`config.mk`:
```
export PLATFORM = ihp-sg13g2
export DESIGN_NAME = writeback_arbiter_flat
export DESIGN_NICKNAME = d
export VERILOG_FILES = /design/src/rtl/writeback_arbiter_if.sv /design/src/rtl/writeback_arbiter.sv /design/src/flat_wrapper.sv
export SDC_FILE = /design/constraint.sdc
export NUM_CORES = 1
export LEC_CHECK = 0
export BUFFER_PORTS_ARGS = -buffer_cell sg13g2_buf_2
export CAP_MARGIN = 0
export CORE_UTILIZATION = 46
export DETAILED_ROUTE_END_ITERATION = 10
export MAX_ROUTING_LAYER = Metal4
export PLACE_DENSITY = 0.83
export SYNTH_ARGS = -nofsm -noshare
export SYNTH_HDL_FRONTEND = slang
export SYNTH_SLANG_ARGS = --single-unit
```
`constraint.sdc`:
```
create_clock -name clk -period 1.89 [get_ports clk]
set_clock_uncertainty 0.15 [all_clocks]
set_input_delay 0.4725 -clock clk [delete_from_list [all_inputs] [get_ports clk]]
set_output_delay 0.4725 -clock clk [all_outputs]
set_load 0.02 [all_outputs]
```
`src/rtl/writeback_arbiter_if.sv`:
```
// Execute-unit to writeback bundle: per-unit X-side val/rdy + fields, single W-side port.
interface writeback_arbiter_if #(
  parameter int p_num_units    = 3,
  parameter int p_seq_num_bits = 5
);
  localparam int src_bits = $clog2(p_num_units);

  logic [p_num_units-1:0]                     x_val;
  logic [p_num_units-1:0]                     x_rdy;
  logic [p_num_units-1:0][31:0]               x_pc;
  logic [p_num_units-1:0][p_seq_num_bits-1:0] x_seq_num;
  logic [p_num_units-1:0][4:0]                x_waddr;
  logic [p_num_units-1:0][31:0]               x_wdata;
  logic [p_num_units-1:0]                     x_wen;

  logic                      w_val;
  logic                      w_rdy;
  logic [31:0]               w_pc;
  logic [p_seq_num_bits-1:0] w_seq_num;
  logic [4:0]                w_waddr;
  logic [31:0]               w_wdata;
  logic                      w_wen;
  logic [src_bits-1:0]       w_src;

  // Environment side: execute units drive X, writeback stage drives w_rdy.
  modport master (
    output x_val, x_pc, x_seq_num, x_waddr, x_wdata, x_wen, w_rdy,
    input  x_rdy, w_val, w_pc, w_seq_num, w_waddr, w_wdata, w_wen, w_src
  );

  modport slave (
    input  x_val, x_pc, x_seq_num, x_waddr, x_wdata, x_wen, w_rdy,
    output x_rdy, w_val, w_pc, w_seq_num, w_waddr, w_wdata, w_wen, w_src
  );
endinterface

```
`src/rtl/writeback_arbiter.sv`:
```
// Round-robin merge of execute-unit completions into one registered writeback port.
// Latency 1 cycle; a full, stalled output buffer drops every x_rdy (only w_rdy -> x_rdy is combinational).
module writeback_arbiter #(
  parameter int p_num_units    = 3,
  parameter int p_seq_num_bits = 5
) (
  input logic               clk,
  input logic               rst,
  writeback_arbiter_if.slave bus
);
  localparam int src_bits = $clog2(p_num_units);

  typedef struct packed {
    logic [31:0]               pc;
    logic [p_seq_num_bits-1:0] seq_num;
    logic [4:0]                waddr;
    logic [31:0]               wdata;
    logic                      wen;
    logic [src_bits-1:0]       src;
  } msg_t;

  logic                buf_valid;
  msg_t                buf_q;
  logic [src_bits-1:0] ptr;
  logic [src_bits-1:0] winner;
  logic                any_val;
  logic                can_accept;
  logic                x_hs;
  logic                w_hs;

  function automatic logic [src_bits-1:0] wrap_add(logic [src_bits-1:0] base, int k);
    int s;
    s = int'(base) + k;
    if (s >= p_num_units) s = s - p_num_units;
    return src_bits'(s);
  endfunction

  // Scan from the highest offset down so the last hit is the one nearest ptr.
  always_comb begin
    winner  = '0;
    any_val = 1'b0;
    for (int k = p_num_units - 1; k >= 0; k--) begin
      if (bus.x_val[wrap_add(ptr, k)]) begin
        winner  = wrap_add(ptr, k);
        any_val = 1'b1;
      end
    end
  end

  assign w_hs       = buf_valid && bus.w_rdy;
  assign can_accept = !buf_valid || w_hs;
  assign x_hs       = any_val && can_accept && !rst;

  always_comb begin
    bus.x_rdy = '0;
    if (x_hs) bus.x_rdy[winner] = 1'b1;
  end

  always_ff @(posedge clk) begin
    if (rst) begin
      buf_valid <= 1'b0;
      buf_q     <= '0;
      ptr       <= '0;
    end else if (x_hs) begin
      // A same-cycle drain is implied: can_accept already covered it.
      buf_valid     <= 1'b1;
      buf_q.pc      <= bus.x_pc[winner];
      buf_q.seq_num <= bus.x_seq_num[winner];
      buf_q.waddr   <= bus.x_waddr[winner];
      buf_q.wdata   <= bus.x_wdata[winner];
      buf_q.wen     <= bus.x_wen[winner];
      buf_q.src     <= winner;
      ptr           <= (winner == src_bits'(p_num_units - 1)) ? '0 : winner + 1'b1;
    end else if (w_hs) begin
      buf_valid <= 1'b0;
    end
  end

  assign bus.w_val     = buf_valid;
  assign bus.w_pc      = buf_q.pc;
  assign bus.w_seq_num = buf_q.seq_num;
  assign bus.w_waddr   = buf_q.waddr;
  assign bus.w_wdata   = buf_q.wdata;
  assign bus.w_wen     = buf_q.wen;
  assign bus.w_src     = buf_q.src;

  // One-character trace: granted unit digit, or a space when nothing is granted.
  function automatic logic [7:0] trace();
    return x_hs ? (8'h30 + 8'(winner)) : 8'h20;
  endfunction
endmodule

```
`src/flat_wrapper.sv`:
```
// flat-port wrapper written by rule: the top's interface ports become plain ports
module writeback_arbiter_flat 
#(
  parameter int p_num_units    = 3,
  parameter int p_seq_num_bits = 5
)
  (clk, rst, bus_x_val, bus_x_pc, bus_x_seq_num, bus_x_waddr, bus_x_wdata, bus_x_wen, bus_w_rdy, bus_x_rdy, bus_w_val, bus_w_pc, bus_w_seq_num, bus_w_waddr, bus_w_wdata, bus_w_wen, bus_w_src);
  writeback_arbiter_if #(.p_num_units(p_num_units), .p_seq_num_bits(p_seq_num_bits)) bus_i ();
  input logic clk;
  input logic rst;
  input wire logic [$bits(bus_i.x_val)-1:0] bus_x_val;
  input wire logic [$bits(bus_i.x_pc)-1:0] bus_x_pc;
  input wire logic [$bits(bus_i.x_seq_num)-1:0] bus_x_seq_num;
  input wire logic [$bits(bus_i.x_waddr)-1:0] bus_x_waddr;
  input wire logic [$bits(bus_i.x_wdata)-1:0] bus_x_wdata;
  input wire logic [$bits(bus_i.x_wen)-1:0] bus_x_wen;
  input wire logic [$bits(bus_i.w_rdy)-1:0] bus_w_rdy;
  output wire logic [$bits(bus_i.x_rdy)-1:0] bus_x_rdy;
  output wire logic [$bits(bus_i.w_val)-1:0] bus_w_val;
  output wire logic [$bits(bus_i.w_pc)-1:0] bus_w_pc;
  output wire logic [$bits(bus_i.w_seq_num)-1:0] bus_w_seq_num;
  output wire logic [$bits(bus_i.w_waddr)-1:0] bus_w_waddr;
  output wire logic [$bits(bus_i.w_wdata)-1:0] bus_w_wdata;
  output wire logic [$bits(bus_i.w_wen)-1:0] bus_w_wen;
  output wire logic [$bits(bus_i.w_src)-1:0] bus_w_src;
  assign bus_i.x_val = bus_x_val;
  assign bus_i.x_pc = bus_x_pc;
  assign bus_i.x_seq_num = bus_x_seq_num;
  assign bus_i.x_waddr = bus_x_waddr;
  assign bus_i.x_wdata = bus_x_wdata;
  assign bus_i.x_wen = bus_x_wen;
  assign bus_i.w_rdy = bus_w_rdy;
  assign bus_x_rdy = bus_i.x_rdy;
  assign bus_w_val = bus_i.w_val;
  assign bus_w_pc = bus_i.w_pc;
  assign bus_w_seq_num = bus_i.w_seq_num;
  assign bus_w_waddr = bus_i.w_waddr;
  assign bus_w_wdata = bus_i.w_wdata;
  assign bus_w_wen = bus_i.w_wen;
  assign bus_w_src = bus_i.w_src;
  writeback_arbiter #(.p_num_units(p_num_units), .p_seq_num_bits(p_seq_num_bits)) u_core (.clk(clk), .rst(rst), .bus(bus_i));
endmodule
```
==> results of run 1 <==
==> placed cells by master (no fill, tap or decap), drive strengths merged <==
| cell | n |
|---|---|
| a21o | 1 |
| a21oi | 45 |
| a221oi | 21 |
| a22oi | 23 |
| and2 | 2 |
| buf | 408 |
| dfrbpq | 79 |
| inv | 70 |
| mux2 | 1 |
| nand2 | 59 |
| nand2b | 55 |
| nor2 | 5 |
| nor2b | 2 |
| nor3 | 2 |
| o21ai | 143 |
| or3 | 1 |
| tiehi | 79 |
==> worst max-delay path, delay by kind of cell (launching register included) <==
| kind | cells | cell delay (ns) |
|---|---|---|
| AOI/OAI and AO/OA | 2 | 0.27 |
| buffers and inverters | 1 | 0.12 |
| DFF | 1 | 0.24 |
| and+or+nand+nor | 2 | 0.19 |
==> area by class of cell <==
class	instances	area [sq um]	area share, %
sequential	79	3870	32.24
timing repair buffer	391	3436	28.63
multi-input combinational	360	3349	27.91
tie	79	573.4	4.777
clock buffer	17	391.9	3.265
inverter	69	375.6	3.129
clock inverter	1	5.443	0.04535
==> worst max-delay path by stage <==
stage	endpoint	slack (ns)	cells past startpoint
after floorplan	bus_x_rdy[1]	0.14	7
after global routing	bus_x_rdy[2]	0.04	5
after detailed placement	u_core.bus.w_waddr[3]	0.04	7
after CTS	bus_x_rdy[2]	0.07	5
final	bus_x_rdy[2]	0.12	5
after global placement	u_core.bus.w_waddr[3]	0.05	7
==> power breakdown <==
group	internal (W)	switching [W]	total [W]
clock	0.000639	0.000428	0.00107
combinational	0.000360	0.000466	0.000826
sequential	0.00248	0.0000594	0.00254
total	0.00348	0.000953	0.00443
==> kinds of logic after synthesis <==
group           after synthesis
compound gates              233
buf+inv                     117
flops                        79
mux                           1
other cells                   1
simple gates                126
==> sequential cells by signal (all words and copies together), names as in the netlist <==
| name | cells |
|---|---|
| u_core.bus.w_pc | 32 |
| u_core.bus.w_seq_num | 5 |
| u_core.bus.w_src | 1 |
| u_core.bus.w_val | 1 |
| u_core.bus.w_waddr | 5 |
| u_core.bus.w_wdata | 32 |
| u_core.bus.w_wen | 1 |
| u_core.ptr | 2 |
==> through the flow <==
step / instances / hold WS [ns]
6_report: 996 / 0.1326
5_1_grt: 996 / 0.1303
4_1_cts: 992 / 0.1348
3_5_place_dp: 974 / 0.1258
3_3_place_gp: 974 / 0.1226
2_1_floorplan: 635 / 0.1596
==> routing by layer <==
| layer | GRT usage [%] | wire length [um] | part of all wire [%] | vias up |
|---|---|---|---|---|
| Metal1 | - | - | - | 2754 |
| Metal2 | 25.96 | 12260 | 50 | 2249 |
| Metal3 | 19.78 | 11960 | 49 | 95 |
| Metal4 | 0 | 396 | 1.6 | 0 |
| Metal5 | - | 0 | 0 | - |
==> results by group, run 1 <==
Synth
  • Synth Cell Area: 0.008268 sq mm
  • Synth top area cells: dfrbpq_1 (47%), o21ai_1 (16%), nand2b_1 (5.9%), nand2_1 (5.2%), a21oi_1 (4.9%)
  • Top-count cell post-synth: o21ai_1
  • Complex-gate fraction of the synthesized area: 27.49%
  • Yosys top cell area share: 46.81%
  • Avg Cell Area, Syn: 14.84 sq um
  • Post-synthesis sequential element count: 79
  • Mux share of post-synthesis cell area: 0.2195%
  • YS warnings: 1
  • Post-synthesis xor/xnor area fraction: 0%
  • Seq/Total Area, Yosys: 46.81%
  • Commonest cells post-synth: o21ai_1 (143), dfrbpq_1 (79), inv_1 (69)
  • Largest family of logic cells by synthesized area: compound AO/OA/AOI/OAI gates
  • Simple-gate share of the synthesized area: 12.79%
  • Post-synth cell types: 24
  • Most area-hungry cell type in the Yosys netlist: dfrbpq_1
  • Post-Synthesis Cells: 557
  • Synth Flop Type: dfrbpq_1

Routing
  • Post-route ant nets: 0
  • WL/cell: 24.72 um
  • TritonRoute pass-1 iters: 5
  • Via count: 5098
  • Avg Vias per Cell: 5.118
  • Initial DRC count: 260
  • DRC violations left: 0
  • Routed WL: 24620 um

Clock network
  • H-tree Lvls: 4
  • Post-cts sizing count: 0
  • CTS tree: done
  • CTS Buf Count: 17
  • Sink Count: 79
  • Hold_buf cts: 0
  • Worst-Skew Late Latency: 0.33 ns
  • CTS clk-pin slew, worst paths: 0.03 ns
  • CTS root buf: buf_4
  • Setup Buffers After CTS: 0
  • Bufs on Longest Clock Path: 2

Timing
  • Relative slew slack: 90.57%
  • Final Hold Vio Count: 0
  • Setup_tns: 0 ns
  • Fmax: 565.3 MHz
  • Setup-failing EPs final: 0
  • Least-Margin Pin Slew: 0.2366 ns
  • Final period util: 93.60%
  • Minimum clock period: 1.769 ns
  • Crit path setup slack, layout: 0.1209 ns
  • Final Max Tran Viols: 0
  • Pins over their fanout limit: 1
  • Unrepaired setup endpoints after global routing: false

Global route
  • Total Routing Usage GR: 15.67%
  • Vias in the first global route: 5441
  • Largest net degree at the start of global routing: 17
  • Initial antenna violation count: 0
  • Grt ovf: 0
  • Global-route wire length before repair: 36180 um

Finish
  • Diode count: 0
  • Fillers: 962
  • Final design area excluding fillers: 0.01200 sq mm
  • Layout Nets: 1228
  • Ratio of cells with drive above 1 in the final layout: 34.24%
  • P&R area growth vs syn: 45.16%
  • Fin util: 67.99%

Setup path
  • Critical path arrival: 1.15 ns
  • Slowest stage delay, CP: 0.24 ns
  • Crit path capture type: primary output
  • CP cell instances: nand2b_2 > a21oi_1 > o21ai_1 > nor2_1 > buf_2
  • Kind of critical path: register to primary output
  • Setup crit start: u_core.ptr[1]
  • Startpoint type of the worst setup path: register
  • Worst R2R Start: u_core.ptr[1]
  • Slowest CP cell: dfrbpq_1
  • R2r setup slk: 0.21 ns
  • FF-to-FF End: u_core.bus.w_waddr[3]
  • Crit path required time: 1.27 ns
  • Max FO, Critical Path: 6
  • Reg2Reg Depth: 8

Die
  • Rows: 35
  • Die width: 169.1 um
  • Core region area: 0.01765 sq mm
  • N_taps: 0
  • DIE HEIGHT: 169.1 um
  • Die area: 0.02858 sq mm
  • # IOs: 312
  • Initial core utilization: 46.83%

Placement
  • Placer Congestion: 0.7574
  • HPWL Detailed: 20880 um
  • Pre-CTS setup slack: 0.03781 ns
  • Area after DPL: 0.01158 sq mm
  • PortBufs: 311

Hold path
  • Hold depth: 2
  • Worst Hold Path EP: u_core.bus.w_wdata[17]
  • Min-delay src: u_core.bus.w_wdata[17]
  • Worst Hold Class: register to register

Outcome
  • Outcome: finished, violations left
  • Violated checks: fanout limit

Pwr
  • Leakage: 417.6 nW
  • Total power: 0.004432 W
  • Power Dens Cells: 369.2 mW/mm^2
  • Peak VDD IR: 9065 uV

Run
  • Maxcap violations: 0
Power figures use the tool's default switching activity.
==> inputs of run 2 (changes only) <==
--- a/config.mk
+++ b/config.mk
@@ -10,7 +10,7 @@
 export CORE_UTILIZATION = 46
 export DETAILED_ROUTE_END_ITERATION = 10
 export MAX_ROUTING_LAYER = Metal4
-export PLACE_DENSITY = 0.83
+export PLACE_DENSITY = 0.8
 export SYNTH_ARGS = -nofsm -noshare
 export SYNTH_HDL_FRONTEND = slang
 export SYNTH_SLANG_ARGS = --single-unit
==> run 2 against run 1 <==
Net effect: the run still ends with fanout limit unresolved; non-clock buffer count down 5; sequential power about the same; flip-flop and latch count stayed put; global-route usage increased by 0.17 points; die area unchanged; sequential share of layout area is 0.11 points lower; wire length is 1.1% higher; via count fell by 0.53%; worst setup slack got worse by 0.0083 ns; clock power is essentially flat.
==> results by group, run 2 (same netlist as run 1, synthesis figures left out) <==
Pwr
  • Comb pwr share: 18.8% (was 18.6%)
  • Power Dens Cells: 368.2 mW/mm^2 (was 369.2 mW/mm^2)
  • Power share of the clock group: 24.0% (was 24.1%)
  • Leakage: 417.5 nW (was 417.6 nW)
  • Int Pwr: 0.003487 W (was 0.003478 W)
  • Net Sw Frac: 21.36% (was 21.51%)
  • Peak VDD IR: 5779 uV (was 9065 uV)
  • Sw power: 0.0009471 W (was 0.0009533 W)
  • Flop pwr share: 57.2% (was 57.3%)

Clock network
  • Sink Count: 79 (unchanged)
  • CTS clk-pin slew, worst paths: 0.04 ns (was 0.03 ns)
  • Worst-Skew Late Latency: 0.33 ns (about the same)
  • Bufs on Longest Clock Path: 2 (unchanged)
  • CTS tree: done (unchanged)
  • CTS Buf Count: 17 (unchanged)
  • CTS root buf: buf_4 (unchanged)
  • H-tree Lvls: 4 (unchanged)

Hold path
  • Hold depth: 2 (unchanged)
  • Worst Hold Class: register to register (unchanged)

Timing
  • Final Hold Vio Count: 0 (unchanged)
  • Final period util: 94.04% (was 93.60%)
  • Minimum clock period: 1.777 ns (was 1.769 ns)
  • Worst hold slack: 0.1319 ns (was 0.1326 ns)
  • Setup_tns: 0 ns (unchanged)
  • Pins over their fanout limit: 1 (unchanged)
  • Least-Margin Pin Slew: 0.2306 ns (was 0.2366 ns)
  • Fmax: 562.6 MHz (was 565.3 MHz)
  • Unrepaired setup endpoints after global routing: false (unchanged)
  • Setup-failing EPs final: 0 (unchanged)
  • Relative slew slack: 90.80% (was 90.57%)
  • Final Max Tran Viols: 0 (unchanged)

Die
  • Die area: 0.02858 sq mm (unchanged)
  • DIE HEIGHT: 169.1 um (unchanged)
  • Die width: 169.1 um (unchanged)
  • Core region area: 0.01765 sq mm (unchanged)
  • N_taps: 0 (unchanged)
  • Rows: 35 (unchanged)
  • Initial core utilization: 46.83% (unchanged)
  • # IOs: 312 (unchanged)

Routing
  • Post-route ant nets: 0 (unchanged)
  • WL/cell: 25.11 um (was 24.72 um)
  • Via count: 5071 (was 5098)
  • Initial DRC count: 243 (was 260)
  • Avg Vias per Cell: 5.117 (was 5.118)
  • DRC violations left: 0 (unchanged)
  • Routed WL: 24890 um (was 24620 um)
  • TritonRoute pass-1 iters: 4 (was 5)

Setup path
  • CP bufs+invs: 1 (unchanged)
  • Slowest stage delay, CP: 0.24 ns (about the same)
  • Startpoint type of the worst setup path: register (unchanged)
  • Critical path arrival: 1.15 ns (about the same)
  • Reg2Reg Depth: 8 (unchanged)
  • Crit path required time: 1.27 ns (about the same)
  • Stages on the worst setup path: 5 (unchanged)
  • Max FO, Critical Path: 6 (unchanged)
  • Largest delay share family, worst path: compound AO/OA/AOI/OAI gates (unchanged)
  • CP cell instances: nand2b_2 > a21oi_1 > o21ai_1 > nor2_1 > buf_2 (unchanged)
  • Kind of critical path: register to primary output (unchanged)
  • Slowest CP cell: dfrbpq_1 (unchanged)
  • Crit path capture type: primary output (unchanged)

Outcome
  • Outcome: finished, violations left (unchanged)
  • Violated checks: fanout limit (unchanged)

Global route
  • Total Routing Usage GR: 15.84% (was 15.67%)
  • Grt ovf: 0 (unchanged)
  • Vias in the first global route: 5385 (was 5441)
  • Global-route wire length before repair: 36620 um (was 36180 um)
  • Initial antenna violation count: 0 (unchanged)
  • Largest net degree at the start of global routing: 17 (unchanged)

Finish
  • Ratio of cells with drive above 1 in the final layout: 35.52% (was 34.24%)
  • Layout Nets: 1223 (was 1228)
  • Fillers: 973 (was 962)
  • Commonest non-fill, non-tap cell in the layout: buf_2 (unchanged)
  • Fin util: 68.22% (was 67.99%)
  • Commonest non-fill, non-tap cells in the layout: buf_2 (324), o21ai_1 (143), dfrbpq_1 (79), tiehi (79), inv_1 (70) (was buf_2 (317), o21ai_1 (143), dfrbpq_1 (79), tiehi (79), buf_1 (72))
  • Diode count: 0 (unchanged)
  • P&R area growth vs syn: 45.67% (was 45.16%)

Placement
  • Placer Congestion: 0.7603 (was 0.7574)
  • PortBufs: 311 (unchanged)
  • HPWL Detailed: 21390 um (was 20880 um)

Run
  • Maxcap violations: 0 (unchanged)
==> run 2: cell types whose count changed in the layout (fill, tap and decap cells not counted) <==
cell / previous run / this run
buf_2: 317 / 324
buf_8: 17 / 21
buf_1: 72 / 56
==> run 2: final timing paths <==
check,slack [ns],end,startpoint
hold / removal,0.13,u_core.bus.w_waddr[3],u_core.bus.w_waddr[3]
setup reg to reg,0.30,u_core.bus.w_wdata[8],u_core.ptr[1]
hold reg to reg,0.13,u_core.bus.w_waddr[3],u_core.bus.w_waddr[3]
setup / recovery,0.11,bus_x_rdy[2],u_core.ptr[1]
==> run 2: stage by stage <==
stage,instances,setup WS (ns),power [W],cell area [sq um]
after floorplan,635,0.1428,0.002996,8834
after global placement,970,0.1167,0.003371,11620
after detailed placement,971,0.03208,0.003388,11630
after CTS,989,0.06016,0.004456,12030
after global routing,991,0.006380,0.004616,12040
final,991,0.1126,0.004435,12040
==> run 2: layout make-up <==
cell class	instances	area, sq um	share of cell area, %
multi-input cells	360	3349	27.81
inverters	69	375.6	3.118
clock buffers	17	391.9	3.254
clock inverters	1	5.443	0.04519
tie cells	79	573.4	4.760
repair buffers	386	3478	28.88
flip-flops and latches	79	3870	32.13
==> run 2: power by group through the flow <==
| stage | clock [W] | combinational, W | sequential [W] |
|---|---|---|---|
| detailed placement | 0 | 0.000827 | 0.00256 |
| global route | 0.00116 | 0.000908 | 0.00255 |
| floorplan | 0 | 0.000343 | 0.00265 |
| global placement | 0 | 0.000817 | 0.00255 |
| CTS | 0.00109 | 0.000830 | 0.00254 |
| finish | 0.00106 | 0.000832 | 0.00254 |
==> run 2: timing repair <==
item,4_1_cts,5_1_grt
gates resized for setup,0,0
setup endpoints to repair,0,1
hold buffers,0,0
setup buffers,0,2
==> run 2: worst min-delay path, stage by stage, from the launching register on <==
cell      delay [ns]
dfrbpq_1        0.18
nand2_1         0.04
o21ai_1         0.04
==> run 2: per-layer routing <==
| metal | GRT usage [%] | wire [um] |
|---|---|---|
| Metal2 | 26.65 | 12410 |
| Metal3 | 19.69 | 11850 |
| Metal4 | 0 | 626 |
| Metal5 | - | 0 |
